**src/rtl/spi_txn_scheduler.sv**
```systemverilog
// spi_txn_scheduler
//   Queues SPI transaction requests (target slave index) and launches them one
//   at a time into a downstream SPI master. The downstream slave selects are
//   monitored to detect start, inter-element gaps and end of each transaction.
//
// Ports
//   clk                clock, rising edge
//   reset_n            asynchronous active-low reset
//   req_valid          upstream request valid
//   req_slave          binary slave index of the request
//   req_ready          queue can accept (not full)
//   start_transaction  one-cycle launch pulse to the SPI master
//   slave              binary index of the launched slave (held until next pop)
//   ss_n               slave selects from the SPI master (monitor only)
//   busy               FSM not in IDLE
//   done               one-cycle pulse at transaction completion
//   error              sticky error flag
//   err_clr            synchronous clear of error (a same-cycle set wins)
//   fifo_level         current queue occupancy
//
// Build option
//   SPI_TXN_SCHEDULER_WATCHDOG_EN : when defined, WAIT_SELECT is bounded by
//   START_TIMEOUT cycles; expiry flags error and returns to IDLE without done.
//
// state       | meaning
// ------------+-------------------------------------------------------------
// IDLE        | waiting for a queued request; pops head onto slave
// LAUNCH      | start_transaction asserted for this single cycle
// WAIT_SELECT | waiting for the master to pull any ss_n low
// ACTIVE      | selects asserted; stray selects flag error
// QUIET       | all selects high; counting toward end of transaction

module spi_txn_scheduler #(
  parameter int NUMBER_OF_SLAVES = 2,
  parameter int FIFO_DEPTH       = 4,
  parameter int QUIET_CYCLES     = 4,
  parameter int START_TIMEOUT    = 16
) (
  input  logic                                clk,
  input  logic                                reset_n,
  input  logic                                req_valid,
  input  logic [NUMBER_OF_SLAVES-1:0]         req_slave,
  output logic                                req_ready,
  output logic                                start_transaction,
  output logic [NUMBER_OF_SLAVES-1:0]         slave,
  input  logic [NUMBER_OF_SLAVES-1:0]         ss_n,
  output logic                                busy,
  output logic                                done,
  output logic                                error,
  input  logic                                err_clr,
  output logic [$clog2(FIFO_DEPTH+1)-1:0]     fifo_level
);

  localparam int PW = $clog2(FIFO_DEPTH);
  localparam int LW = $clog2(FIFO_DEPTH + 1);
  localparam int QW = $clog2(QUIET_CYCLES + 1);

  typedef enum logic [2:0] {
    S_IDLE,
    S_LAUNCH,
    S_WAIT_SELECT,
    S_ACTIVE,
    S_QUIET
  } state_t;

  // ---------------------------------------------------------------------------
  // Request queue
  // ---------------------------------------------------------------------------
  logic [NUMBER_OF_SLAVES-1:0] mem [FIFO_DEPTH];
  logic [PW-1:0]               wr_ptr;
  logic [PW-1:0]               rd_ptr;
  logic [LW-1:0]               count;
  logic                        full;
  logic                        empty;
  logic                        req_bad;
  logic                        push;
  logic                        bad_req;
  logic                        pop;

  assign full      = (count == LW'(FIFO_DEPTH));
  assign empty     = (count == '0);
  assign req_ready = !full;
  assign req_bad   = (int'(req_slave) >= NUMBER_OF_SLAVES);
  // Out-of-range requests complete the handshake but are dropped.
  assign push      = req_valid && !full && !req_bad;
  assign bad_req   = req_valid && !full && req_bad;
  assign fifo_level = count;

  always_ff @(posedge clk) begin
    if (push) begin
      mem[wr_ptr] <= req_slave;
    end
  end

  always_ff @(posedge clk or negedge reset_n) begin
    if (!reset_n) begin
      wr_ptr <= '0;
      rd_ptr <= '0;
      count  <= '0;
    end else begin
      if (push) begin
        wr_ptr <= wr_ptr + PW'(1);
      end
      if (pop) begin
        rd_ptr <= rd_ptr + PW'(1);
      end
      if (push && !pop && !full) begin
        count <= count + LW'(1);
      end else if (pop && !push && !empty) begin
        count <= count - LW'(1);
      end
    end
  end

  // ---------------------------------------------------------------------------
  // Sequencing FSM
  // ---------------------------------------------------------------------------
  state_t                      state;
  state_t                      state_nxt;
  logic [QW-1:0]               quiet_cnt;
  logic [QW-1:0]               quiet_nxt;
  logic                        fsm_err;
  logic                        ss_idle;
  logic                        stray_sel;
  logic [NUMBER_OF_SLAVES-1:0] sel_mask;

`ifdef SPI_TXN_SCHEDULER_WATCHDOG_EN
  localparam int WW = $clog2(START_TIMEOUT + 1);
  logic [WW-1:0] wd_cnt;
  logic [WW-1:0] wd_nxt;
`endif

  assign ss_idle = &ss_n;
  assign busy    = (state != S_IDLE);

  always_comb begin
    sel_mask = '0;
    for (int i = 0; i < NUMBER_OF_SLAVES; i++) begin
      sel_mask[i] = (int'(slave) == i);
    end
  end

  // Any asserted select other than the launched slave's own bit.
  assign stray_sel = |(~ss_n & ~sel_mask);

  always_comb begin
    state_nxt         = state;
    quiet_nxt         = quiet_cnt;
    pop               = 1'b0;
    done              = 1'b0;
    start_transaction = 1'b0;
    fsm_err           = 1'b0;
`ifdef SPI_TXN_SCHEDULER_WATCHDOG_EN
    wd_nxt            = wd_cnt;
`endif
    case (state)
      S_IDLE: begin
        if (!empty) begin
          pop       = 1'b1;
          state_nxt = S_LAUNCH;
        end
      end
      S_LAUNCH: begin
        start_transaction = 1'b1;
        state_nxt         = S_WAIT_SELECT;
`ifdef SPI_TXN_SCHEDULER_WATCHDOG_EN
        wd_nxt            = '0;
`endif
      end
      S_WAIT_SELECT: begin
`ifdef SPI_TXN_SCHEDULER_WATCHDOG_EN
        if (!ss_idle) begin
          state_nxt = S_ACTIVE;
        end else if (wd_cnt >= WW'(START_TIMEOUT - 1)) begin
          // Master never selected a slave: abandon without done.
          fsm_err   = 1'b1;
          state_nxt = S_IDLE;
        end else begin
          wd_nxt = wd_cnt + WW'(1);
        end
`else
        if (!ss_idle) begin
          state_nxt = S_ACTIVE;
        end
`endif
      end
      S_ACTIVE: begin
        if (stray_sel) begin
          fsm_err = 1'b1;
        end
        if (ss_idle) begin
          state_nxt = S_QUIET;
          quiet_nxt = QW'(1);
        end
      end
      S_QUIET: begin
        if (!ss_idle) begin
          // Gap between elements of the same transaction.
          state_nxt = S_ACTIVE;
        end else if (quiet_cnt >= QW'(QUIET_CYCLES)) begin
          done      = 1'b1;
          state_nxt = S_IDLE;
          quiet_nxt = '0;
        end else begin
          quiet_nxt = quiet_cnt + QW'(1);
        end
      end
      default: begin
        state_nxt = S_IDLE;
      end
    endcase
  end

  always_ff @(posedge clk or negedge reset_n) begin
    if (!reset_n) begin
      state     <= S_IDLE;
      quiet_cnt <= '0;
      slave     <= '0;
      error     <= 1'b0;
    end else begin
      state     <= state_nxt;
      quiet_cnt <= quiet_nxt;
      if (pop) begin
        slave <= mem[rd_ptr];
      end
      if (bad_req || fsm_err) begin
        error <= 1'b1;
      end else if (err_clr) begin
        error <= 1'b0;
      end
    end
  end

`ifdef SPI_TXN_SCHEDULER_WATCHDOG_EN
  always_ff @(posedge clk or negedge reset_n) begin
    if (!reset_n) begin
      wd_cnt <= '0;
    end else begin
      wd_cnt <= wd_nxt;
    end
  end
`endif

endmodule
```
**config.mk**
```make
export PLATFORM = ihp-sg13g2
export DESIGN_NAME = spi_txn_scheduler
export DESIGN_NICKNAME = d
export VERILOG_FILES = /design/src/rtl/spi_txn_scheduler.sv
export SDC_FILE = /design/constraint.sdc
export NUM_CORES = 1
export LEC_CHECK = 0
export ABC_AREA = 1
export BUFFER_PORTS_ARGS = -buffer_cell sg13g2_buf_2
export CORE_MARGIN = 22
export CORE_UTILIZATION = 48
export DETAILED_ROUTE_END_ITERATION = 6
export GPL_TIMING_DRIVEN = 0
export HOLD_SLACK_MARGIN = 0.03
export PLACE_DENSITY = 0.72
export SYNTH_ARGS = -nofsm -noshare
export SYNTH_HDL_FRONTEND = slang
export SYNTH_SLANG_ARGS = --single-unit
```
**constraint.sdc**
```tcl
create_clock -name clk -period 1 [get_ports clk]
set_input_delay 0.25 -clock clk [delete_from_list [all_inputs] [get_ports clk]]
set_output_delay 0.25 -clock clk [all_outputs]
set_load 0.005 [all_outputs]
```
**ihp-sg13g2_excerpts/config.mk**
```make
# Excerpt of ihp-sg13g2/config.mk
# A value set with ?= is a default, which the design's own settings replace.
export DONT_USE_CELLS += \
sg13g2_lgcp_1 \
sg13g2_sighold \
sg13g2_slgcp_1 \
sg13g2_dfrbp_2
export CORE_MARGIN ?= 17.5
export PLACE_DENSITY ?= 0.65
export MIN_ROUTING_LAYER    ?= Metal2
export MAX_ROUTING_LAYER    ?= Metal5
```
**ihp-sg13g2_excerpts/tech.lef**
```lef
# Excerpt of ihp-sg13g2/lef/sg13g2_tech.lef
LAYER Metal2
  TYPE ROUTING ;
  DIRECTION VERTICAL ;
  PITCH 0.48 ;
  WIDTH 0.20 ;
END Metal2
LAYER Metal3
  TYPE ROUTING ;
  DIRECTION HORIZONTAL ;
  PITCH 0.42 ;
  WIDTH 0.20 ;
END Metal3
LAYER Metal4
  TYPE ROUTING ;
  DIRECTION VERTICAL ;
  PITCH 0.48 ;
  WIDTH 0.20 ;
END Metal4
LAYER Metal5
  TYPE ROUTING ;
  DIRECTION HORIZONTAL ;
  PITCH 0.42 ;
  WIDTH 0.20 ;
END Metal5
# Excerpt of ihp-sg13g2/lef/sg13g2_stdcell.lef
SITE CoreSite
  CLASS CORE ;
  SIZE 0.48 BY 3.78 ;
END CoreSite
```
**ihp-sg13g2_excerpts/setRC.tcl**
```tcl
# Excerpt of ihp-sg13g2/setRC.tcl
# Resistance in kohm and capacitance in pF, per um of wire. Final timing uses extracted values instead.
set_layer_rc -layer Metal2 -resistance 2.53519E-03 -capacitance 1.69121E-04
set_layer_rc -layer Metal3 -resistance 1.54329E-03 -capacitance 1.82832E-04
set_layer_rc -layer Metal4 -resistance 6.31424E-04 -capacitance 1.66454E-04
set_layer_rc -layer Metal5 -resistance 6.84051E-04 -capacitance 8.57431E-05
set_wire_rc -signal -resistance 2.07259E-03 -capacitance 1.73072E-04
set_wire_rc -clock -resistance 2.48603E-03 -capacitance 1.44812E-04
```
**ihp-sg13g2_excerpts/cells.lib**
```liberty
/* Parts of the Liberty data used for synthesis and timing (excerpt, values as in the source).
   Cells: for some kinds of gate, the type with the most instances after synthesis (run 1). It also
   covers part of the worst setup path after layout (run 1). Some of that path's arcs have their
   delay table, in full. Further tables are examples, with their first few index points only.
   Everything else is left out. */
/* ihp-sg13g2/lib/sg13g2_stdcell_typ_1p20V_25C.lib */
library (sg13g2_stdcell_typ_1p20V_25C) {
  delay_model : table_lookup;
  capacitive_load_unit (1,pf);
  leakage_power_unit : "1pW";
  time_unit : "1ns";
  voltage_unit : "1V";
  nom_temperature : 25;
  nom_voltage : 1.2;
  operating_conditions (sg13g2_stdcell_typ_1p20V_25C) {
    process : 1;
    temperature : 25;
    voltage : 1.2;
  }
  lu_table_template (TIMING_DELAY_7x7ds1) {
    variable_1 : input_net_transition;
    variable_2 : total_output_net_capacitance;
  }
  power_lut_template (passive_POWER_7x1ds1) {
    variable_1 : input_transition_time;
  }
  cell (sg13g2_dfrbpq_1) {
    area : 48.9888;
    cell_leakage_power : 510.516;
    pin (Q) {
      direction : "output";
      function : "IQ";
    }
    pin (CLK) {
      direction : "input";
      capacitance : 0.00276968;
      internal_power () {
        rise_power (passive_POWER_7x1ds1) {
          index_1 ("0.0186, 0.0966");
          values ( \
            "0.0110468, 0.0106605" \
          );
        }
      }
    }
    pin (D) {
      direction : "input";
      capacitance : 0.00141962;
    }
    pin (RESET_B) {
      direction : "input";
      capacitance : 0.00508666;
    }
    ff (IQ,IQN) {
      clear : "RESET_B'";
      clocked_on : "CLK";
      next_state : "D";
    }
  }
  cell (sg13g2_inv_1) {
    area : 5.4432;
    cell_leakage_power : 63.0032;
    pin (Y) {
      direction : "output";
      function : "!(A)";
    }
    pin (A) {
      direction : "input";
      capacitance : 0.00286745;
    }
  }
  cell (sg13g2_nand2_1) {
    area : 7.2576;
    cell_leakage_power : 81.2456;
    pin (Y) {
      direction : "output";
      function : "!(A*B)";
    }
    pin (A) {
      direction : "input";
      capacitance : 0.00288593;
    }
    pin (B) {
      direction : "input";
      capacitance : 0.00297812;
    }
  }
  cell (sg13g2_nand3_1) {
    area : 9.072;
    pin (Y) {
      direction : "output";
      function : "!(A*B*C)";
      timing () {
        related_pin : "C";
        timing_sense : negative_unate;
        timing_type : combinational;
        cell_fall (TIMING_DELAY_7x7ds1) {
          index_1 ("0.0186, 0.0966, 0.174, 0.3294, 0.6408, 1.263, 2.5074");
          index_2 ("0.001, 0.0234, 0.039, 0.0648, 0.108, 0.18, 0.3");
          values ( \
            "0.0571511, 0.192513, 0.285443, 0.439264, 0.696317, 1.12471, 1.839", \
            "0.0828929, 0.223763, 0.317191, 0.471129, 0.728545, 1.15743, 1.87152", \
            "0.099889, 0.250183, 0.344842, 0.499122, 0.756678, 1.18554, 1.8998", \
            "0.123249, 0.295429, 0.395541, 0.55316, 0.811579, 1.24064, 1.95658", \
            "0.153729, 0.37037, 0.482429, 0.65214, 0.919915, 1.35218, 2.06685", \
            "0.191117, 0.4857, 0.621321, 0.817591, 1.11162, 1.56554, 2.29138", \
            "0.248953, 0.650458, 0.832689, 1.07665, 1.42319, 1.93123, 2.70611" \
          );
        }
      }
    }
    pin (A) {
      direction : "input";
      capacitance : 0.00287977;
    }
    pin (B) {
      direction : "input";
      capacitance : 0.00300949;
    }
    pin (C) {
      direction : "input";
      capacitance : 0.00297917;
    }
  }
  cell (sg13g2_nor3_2) {
    area : 16.3296;
    pin (Y) {
      direction : "output";
      function : "!(A+B+C)";
      timing () {
        related_pin : "C";
        timing_sense : negative_unate;
        timing_type : combinational;
        cell_rise (TIMING_DELAY_7x7ds1) {
          index_1 ("0.0186, 0.0966, 0.174, 0.3294, 0.6408, 1.263, 2.5074");
          index_2 ("0.001, 0.0468, 0.078, 0.1296, 0.216, 0.36, 0.6");
          values ( \
            "0.0462979, 0.253526, 0.390759, 0.617562, 0.997037, 1.62928, 2.68308", \
            "0.0695274, 0.282839, 0.420789, 0.648393, 1.02916, 1.66096, 2.71514", \
            "0.0837911, 0.313448, 0.451341, 0.678827, 1.05892, 1.69223, 2.74592", \
            "0.103388, 0.372808, 0.514885, 0.74282, 1.1224, 1.75539, 2.80949", \
            "0.131708, 0.469908, 0.631673, 0.872589, 1.25616, 1.88833, 2.94145", \
            "0.171893, 0.606864, 0.806901, 1.08925, 1.50625, 2.1514, 3.20189", \
            "0.229713, 0.794729, 1.05377, 1.40776, 1.91268, 2.63493, 3.73142" \
          );
        }
      }
    }
    pin (A) {
      direction : "input";
      capacitance : 0.00575969;
    }
    pin (B) {
      direction : "input";
      capacitance : 0.0057518;
    }
    pin (C) {
      direction : "input";
      capacitance : 0.00557185;
    }
  }
}
```
## Yosys cells after proc, flatten, opt, wreduce, memory -nomap -nowiden

Memories as Yosys holds them, arrays and structs flattened. A register that Yosys moved wholly into a read port is not among the register bits.
Cells that the tools add are included.

| word-level totals | value |
|---|---|
| input bits | 8 |
| output and inout port bits | 10 |
| bits in latches | 0 |
| bits in read-only memories | 0 |
| register bits after elaboration | 14 |
| bits in writable memories | 8 |
| memories kept | 1 |

Memory list:

| memory | words | width | rd ports | clocked after Yosys merged registers in | wr ports | line | source |
|---|---|---|---|---|---|---|---|
| mem | 4 | 2 | 1 | 1 | 1 | 69 | `logic [NUMBER_OF_SLAVES-1:0] mem [FIFO_DEPTH];` |

| operators by class | value |
|---|---|
| muxes and demuxes | 24 |
| equal/unequal tests | 11 |
| divide/modulo/power cells | 0 |
| add/subtract/negate cells | 5 |
| reductions and logical operators | 25 |
| bitwise logic cells | 3 |
| shifts and indexed selects | 0 |
| multiply operators | 0 |
| $lt $le $gt $ge | 2 |

Operators with widths:

| operator | count |
|---|---|
| 3-bit two-way mux | 10 |
| 3-bit case mux with 5 select lines | 1 |
| 1-bit two-way mux | 12 |
| 2-bit inequality test, second input constant | 4 |
| 1-bit logical AND | 7 |
| 3-bit by 1-bit adder with 3-bit output, second input constant | 2 |
| 3-bit by 2-bit equality test with 1-bit output, second input constant | 2 |
| 3-bit equality test, second input constant | 2 |
| 1-bit logical NOT | 6 |
| 3-bit logical NOT | 2 |
| 3-bit case mux with 2 select lines | 1 |
| 2-bit nonzero test | 3 |
| 2-bit by 1-bit adder with 2-bit output, second input constant | 2 |
| 2-bit NOT | 2 |
| 4-bit AND reduction | 1 |
| 3-bit by 1-bit equality test with 1-bit output, second input constant | 1 |
| 3-bit greater-or-equal comparator, second input constant | 1 |
| 3-bit inequality test, second input constant | 1 |
| 3-bit AND reduction | 1 |
| 3-bit nonzero test | 1 |
| 3-bit by 1-bit subtractor with 3-bit output, second input constant | 1 |
| 2-bit bitwise AND | 1 |
| 2-bit equality test, second input constant | 1 |
| 2-bit greater-or-equal comparator, second input constant | 1 |
| other kinds (4) | 4 |

## Longest topological paths before layout

Gate-level depths: netlist (run 1).

| logic depth | value |
|---|---|
| word-level depth | 9 |
| mapped depth | 8 |
| mapped depth without buffers | 8 |

## Least setup slack after synthesis (run 1)

OpenSTA, ideal clock, no wires.

| timing path | value |
|---|---|
| kind | register -> register |
| start point | register count[0] (netlist: fifo_level[0]) |
| end point | memory mem[3][0] |
| arrival | 0.831 ns |
| required time | 0.872 ns |
| path slack | 0.041 ns |
| period minus slack after synthesis | 0.959 ns |
| cell stages (with the launch flop) | 7 |
| path buffers | 0 |
| cells stage by stage | dfrbpq_1 > nor2_2 > nand2_2 > nand3_1 > nor2b_2 > nand2_2 > o21ai_1 |

| between the ends | value |
|---|---|
| cells in the longest elaborated chain, start to end | 6 |

RTL lines:

| item | line | source |
|---|---|---|
| start: declaration | 72 | `logic [LW-1:0] count;` |
| start signal: assignment | 108 | `count <= count + LW'(1);` |
| start signal: assignment | 110 | `count <= count - LW'(1);` |
| 3-bit equality test | 80 | `assign full = (count == LW'(FIFO_DEPTH));` |
| 1-bit logical NOT | n/a |  |
| net req_ready | 43 | `output logic req_ready,` |
| 1-bit logical AND (2 in series) | 85 | `assign push = req_valid && !full && !req_bad;` |
| 1-bit two-way mux | 90 | `if (push) begin` |
| 1-bit two-way mux (implied by the code) | 91 | `mem[wr_ptr] <= req_slave;` |
| end: declaration | 69 |  |

The timed path passes the listed nets, and every way through them passes these cells.

## Worst setup path after layout (run 1)

| timing path | value |
|---|---|
| start point | register state[0] |
| end point | output done |

| between the ends | value |
|---|---|
| cells in the longest elaborated chain, start to end | 2 |

RTL lines:

| item | line | source |
|---|---|---|
| start: declaration | 118 | `state_t state;` |
| start signal: assignment | 221 | `state <= state_nxt;` |
| 3-bit equality test | 156 | `case (state)` |
| 1-bit two-way mux | 156 |  |
| end: declaration | 48 | `output logic done,` |

Every way passes these cells.

## The excerpt's cells in the synthesized netlist (run 1)

Cells by type:

| cell | count | area of all instances (um^2) |
|---|---|---|
| dfrbpq_1 | 24 | 1175.7 |
| inv_1 | 22 | 119.8 |
| nand2_1 | 19 | 137.9 |
| nand3_1 | 8 | 72.6 |
| nor3_2 | 2 | 32.7 |
| types not in the excerpt (18) | 65 | 658.5 |
| total | 140 | 2197.1 |

## Worst setup path after layout (run 1), arc by arc

Loads are pin plus wire capacitance. Wire resistance can move a delay away from a plain table lookup.

| launch | value |
|---|---|
| kind | register -> output |
| clock arrival at the launching flip-flop | 0.1904 ns |

Arcs:

| cell | arc | edges | wire delay to the input (ns) | slew at the input (ns) | output load (pF) | arc delay (ns) | output arrival (ns) |
|---|---|---|---|---|---|---|---|
| dfrbpq_2 | CLK to Q | rise to fall | 0.0000 | 0.0662 | 0.0196 | 0.2149 | 0.4052 |
| inv_4 | A to Y | fall to rise | 0.0001 | 0.0426 | 0.0153 | 0.0329 | 0.4382 |
| nand3_1 | C to Y | rise to fall | 0.0001 | 0.0265 | 0.0116 | 0.1243 | 0.5627 |
| nor3_2 | C to Y | fall to rise | 0.0001 | 0.1202 | 0.0034 | 0.0854 | 0.6482 |
| buf_2 | A to X | rise to rise | 0.0000 | 0.0738 | 0.0076 | 0.0928 | 0.7410 |

| at the end point | value |
|---|---|
| arrival | 0.7411 ns |
| required time | 0.7500 ns |
| path slack | 0.0089 ns |

==> results.cfg, run 1 <==
[floorplan]
core-area_mm2 = 0.00432
die_area_mm2 = 0.0125
std_cell_rows = 17
dieWidth_um = 112
die_h_um = 112
start_util_pct = 50.9
io_pins = 18
tapcell.inserted = 0

[synthesis]
ys_seq_area_share_pct = 53.5
synth_top_area_share_pct = 53.5
syn_inst = 140
ys_warn_count = 1
synth_area_leaders = dfrbpq_1, nand2_1, o21ai_1
synth_top_area_cell = dfrbpq_1
ys_types = 23
synth-seq-cells = 24
avgSynthCellArea_um2 = 15.7
syn_area_mm2 = 0.00220

[placement]
gp_congestion = 0.470
dp_hpwl_um = 2870
place_inst = 166
port_buffers = 17

[power_and_ir_drop]
pwr-share-seq_pct = 54.9
p_clk_share_pct = 7.3
switching_share_pct = 30.4
power_density_mw_per_mm2 = 1430
p_int_mw = 2.74
power_mw = 3.94
p_leak_nw = 113
irDropWorstVdd_mv = 12.1
switchingPower_mw = 1.19
comb_power_share_pct = 37.8

[worst_setup_path]
crit_buf_inv = 2
worst_ep_arrival_time_ns = 0.74
reg2reg_to = fifo_level[0]
startpoint = state[0]
reg2regPathDepth = 7
criticalPathCategory = reg -> out
cp-start-kind = flip-flop
timing.rr.start = state[0]
max_stage_delay_ns = 0.21
worst-path-stages = 4
cp_top_family = flip-flops
rrSetupSlack_ns = 0.02
worstPathRequired_ns = 0.75
cp_cell_sequence = inv_4, nand3_1, nor3_2, buf_2
cp_slowest_cell = dfrbpq_2
end_kind = output port
crit_path_end = done
crit_fanout = 3

[clock_network]
cts_sinks = 24
root_buffer = buf_2
clock_path_buffers = 2
cts_tree = built
cts_max_level = 2
clk_latency_ns = 0.19
ctsHoldBuffers = 0
cts_made_buffers = 5
clkTransAtPathRegs_ns = 0.07

[global_route]
grt_use_total_pct = 4.31
overflow = 0
grt_pass1_vias = 1028
antenna_found_initial = 0
grt_pass1_wl_um = 5960
grt_max_degree = 9

[routing]
first_iter_violations = 95
vias = 1082
wl_um = 4110
antenna_left = 0
first_pass_iters = 4
via_per_inst = 5.49
metal3_length_um = 1610
avgRoutedWirePerCell_um = 20.8
wl_metal4_um = 108
metal2_length_um = 2390
drcViolationCount = 0

[timing]
slew_viol_final = 0
period_share_pct = 99.1
whs_ns = 0.196
drv_fanout = 0
hold_viol = 0
period_needed_ns = 0.991
max_slew_margin_pct = 90.2
skew_ns = 0.00432
worst_pin_slew_ns = 0.245
setup_viol = 0
rsz0062_at_grt = yes
max_freq_ghz = 1.01

[run_status]
outcome = complete, no violations

[layout]
area_growth_pct = 24.9
num_antenna_cells = 0
layout-drive-gt1-share_pct = 27.9
finalNonFillerCells = 197
layout_commonest_cell = buf_2
final_cell_mix = buf_2, buf_1, inv_1, dfrbpq_1, nand2_1
nets = 207

[flow_run]
maxCapViolCount = 0

[worst_hold_path]
hold_path_class = in -> reg
power groups by stage:
stage                     clock network (mW)  registers [mW]  logic [mW]
final                                  0.287            2.16        1.49
after global routing                   0.325            2.19        1.65
after CTS                              0.296            2.16        1.20
after detailed placement                   0            2.17        1.12
after global placement                     0            2.15        1.09
after floorplan                            0            2.12       0.799
registers in the layout, summed over array words and instances (netlist names):
register / count
fifo_level: 3
slave: 2
mem: 8
error: 1
state: 3
wr_ptr: 2
rd_ptr: 2
quiet_cnt: 3
cell usage after synthesis:
library cell	n
dfrbpq_1	24
inv_1	22
nand2_1	19
o21ai_1	14
a21oi_1	11
nand3_1	8
xnor2_1	6
nor2_1	5
nand2_2	4
nor3_1	4
a22oi_1	3
and2_1	3
inv_4	3
mux2_1	2
nor2_2	2
nor2b_1	2
nor3_2	2
a21o_1	1
inv_2	1
nand2b_1	1
nand4_1	1
nor2b_2	1
tiehi	1
cell type report:
class | count | area [µm²]
fillers | 234 | 1570
flip-flops and latches | 24 | 1180
multi-input cells | 89 | 909
repair buffers | 45 | 386
inverters | 26 | 160
tie cells | 8 | 58.1
clock buffers | 5 | 45.4
cell families (layout without fill, tap and decap cells):
kind of cell	Yosys count	in the layout	synth area share, %
simple gates	52	52	20.9
compound gates	29	29	12.4
flops	24	24	53.5
buf+inv	26	76	7.27
other cells	1	8	0.330
xor+xnor	6	6	3.96
mux	2	2	1.65
repair_timing:
item                       in CTS  in global routing
setup endpoints to repair      14                 18
resized for setup               5                 14
pin swaps                       5                 10
setup buffers                   9                 17
worst min-delay path by stage:
stage	slack, ns	endpoint	start	cells after the start
2_1_floorplan	0.25	mem[1][1]	mem[1][1]	2
3_3_place_gp	0.27	mem[1][1]	mem[1][1]	2
3_5_place_dp	0.27	mem[1][1]	mem[1][1]	2
4_1_cts	0.19	error	err_clr	2
5_1_grt	0.18	error	err_clr	2
6_report	0.20	error	err_clr	2
per-layer routing:
layer / vias to the layer above / share of wire, % / track usage, %
Metal5: - / 0 / 0
Metal4: 0 / 2.6 / 0
Metal3: 19 / 39 / 6.66
Metal2: 487 / 58 / 11.2
Metal1: 576 / - / -
through the flow:
stage | area (µm²) | setup slack (ns) | util, % | TNS (ns)
3_3_place_gp | 2400 | -0.103 | 55.6 | -0.638
2_1_floorplan | 2250 | 0.0410 | - | 0
6_report | 2740 | 0.00893 | 63.5 | 0
4_1_cts | 2550 | -0.0439 | 58.9 | -0.0613
3_5_place_dp | 2420 | -0.121 | 56.0 | -0.874
5_1_grt | 2740 | -0.0946 | 63.5 | -0.705
No activity file was read; power rests on OpenSTA's default activity.
==> inputs of run 2 (changes only) <==
- clock period: 1 -> 0.9 ns (I/O delays scaled with it)
==> results.cfg, run 2 (synthesized netlist as in run 1, its figures left out) <==
[run_status]
outcome = finished, violations left
violations = setup timing

[timing]
max_slew_margin_pct = 90.1
rsz0062_at_grt = yes
skew_ns = 0.00450
period_share_pct = 112
slew_viol_final = 0
setup_viol = 14
max_freq_ghz = 0.989
fin_tns_setup_ns = -0.866
drv_fanout = 0
worst_pin_slew_ns = 0.247
hold_viol = 0
setup_ws_ns = -0.111
period_needed_ns = 1.01

[worst_setup_path]
cp_cell_sequence = inv_2, nand3_1, buf_4, nor2_2, inv_4, nand2_2, and2_1, xnor2_1
max_stage_delay_ns = 0.22
end_kind = flip-flop
worst_ep_arrival_time_ns = 1.09
worstPathRequired_ns = 0.98
cp_top_family = simple AND/OR/NAND/NOR gates
cp-start-kind = flip-flop
cp_slowest_cell = dfrbpq_2
crit_fanout = 5
crit_buf_inv = 3
criticalPathCategory = reg -> reg

[routing]
antenna_left = 0
first_iter_violations = 69
vias = 1055
first_pass_iters = 4
drcViolationCount = 0
wl_um = 4140
via_per_inst = 5.28
avgRoutedWirePerCell_um = 20.7

[clock_network]
ctsHoldBuffers = 0
cts_tree = built
cts_sinks = 24
cts_max_level = 2
cts_made_buffers = 5
root_buffer = buf_2
clk_latency_ns = 0.20
clock_path_buffers = 2
clkTransAtPathRegs_ns = 0.07

[layout]
layout-drive-gt1-share_pct = 30.0
num_antenna_cells = 0
finalNonFillerCells = 200
area_growth_pct = 27.7
top_register = mem
layout_commonest_cell = buf_1
final_cell_mix = buf_1, buf_2, inv_1, dfrbpq_1, nand2_1
largest_reg_flops = 8
nets = 207

[worst_hold_path]
hold_path_class = in -> reg

[placement]
gp_congestion = 0.472
dp_hpwl_um = 2820
port_buffers = 17
place_inst = 166

[global_route]
grt_use_metal2_pct = 12.6
antenna_found_initial = 0
metal3_usage_pct = 6.86
overflow = 0
grt_use_metal4_pct = 0
grt_max_degree = 9
grt.busiest_layer = Metal2
grt_use_total_pct = 4.67
grt_pass1_vias = 1108
grt_pass1_wl_um = 6500

[power_and_ir_drop]
comb_power_share_pct = 38.9
switching_share_pct = 30.2
switchingPower_mw = 1.37
pwr-share-seq_pct = 53.0
p_leak_nw = 107
p_clk_share_pct = 8.1
power_density_mw_per_mm2 = 1610
p_int_mw = 3.16
power_mw = 4.53
irDropWorstVdd_mv = 16.2

[floorplan]
dieWidth_um = 112
core-area_mm2 = 0.00432
die_h_um = 112
die_area_mm2 = 0.0125
std_cell_rows = 17
start_util_pct = 50.9
io_pins = 18
tapcell.inserted = 0

[flow_run]
maxCapViolCount = 0
-- run 2: changes by cell type in the layout (fill, tap and decap cells not counted) --
cell     previous run  this run
a21oi_1             7         5
a21oi_2             4         6
buf_1              23        25
buf_2              25        23
buf_4               1         3
buf_8               1         2
inv_1              22        20
inv_2               1         3
-- run 2: per-layer routing --
layer | vias to the layer above | wire (µm)
Metal1 | 580 | -
Metal2 | 458 | 2460
Metal3 | 17 | 1600
Metal4 | 0 | 75
Metal5 | - | 0
-- run 2: final cells by class --
type | count | area, µm²
Fill cell | 235 | 1510
Sequential cell | 24 | 1180
Multi-Input combinational cell | 89 | 920
Timing Repair Buffer | 45 | 414
Clock buffer | 8 | 67.1
Inverter | 26 | 163
Tie cell | 8 | 58.1
-- run 2: final timing paths --
path / start / end / slack, ns / depth (start not counted)
min in group asynchronous: reset_n / slave[0] / 0.19 / 1
worst min-delay path: err_clr / error / 0.17 / 2
worst max register to register: state[2] / fifo_level[0] / -0.11 / 8
worst max-delay path: state[2] / fifo_level[0] / -0.11 / 8
worst min register to register: mem[1][1] / mem[1][1] / 0.29 / 2
max in group asynchronous: reset_n / error / 0.14 / 3
-- run 2: stage by stage --
stage	cell area (µm²)	setup WS (ns)	util (%)	hold WS [ns]
floorplan	2260	-0.0308	-	0.249
global placement	2410	-0.181	55.8	0.270
detailed placement	2430	-0.192	56.2	0.269
CTS	2670	-0.106	61.8	0.168
global route	2810	-0.180	65.0	0.164
finish	2810	-0.111	65.0	0.172
-- run 2: power by group through the flow --
| stage | registers [mW] | clock network (mW) | logic (mW) |
|---|---|---|---|
| 3_5_place_dp | 2.43 | 0 | 1.25 |
| 2_1_floorplan | 2.37 | 0 | 0.891 |
| 4_1_cts | 2.38 | 0.376 | 1.53 |
| 3_3_place_gp | 2.41 | 0 | 1.21 |
| 5_1_grt | 2.44 | 0.420 | 1.96 |
| 6_report | 2.40 | 0.367 | 1.76 |
-- run 2: what timing repair did --
item / CTS / global route
gates cloned: 0 / 0
gates resized for setup: 7 / 11
endpoints found under the setup margin: 23 / 23
setup buffers: 15 / 13
pin swaps: 7 / 9
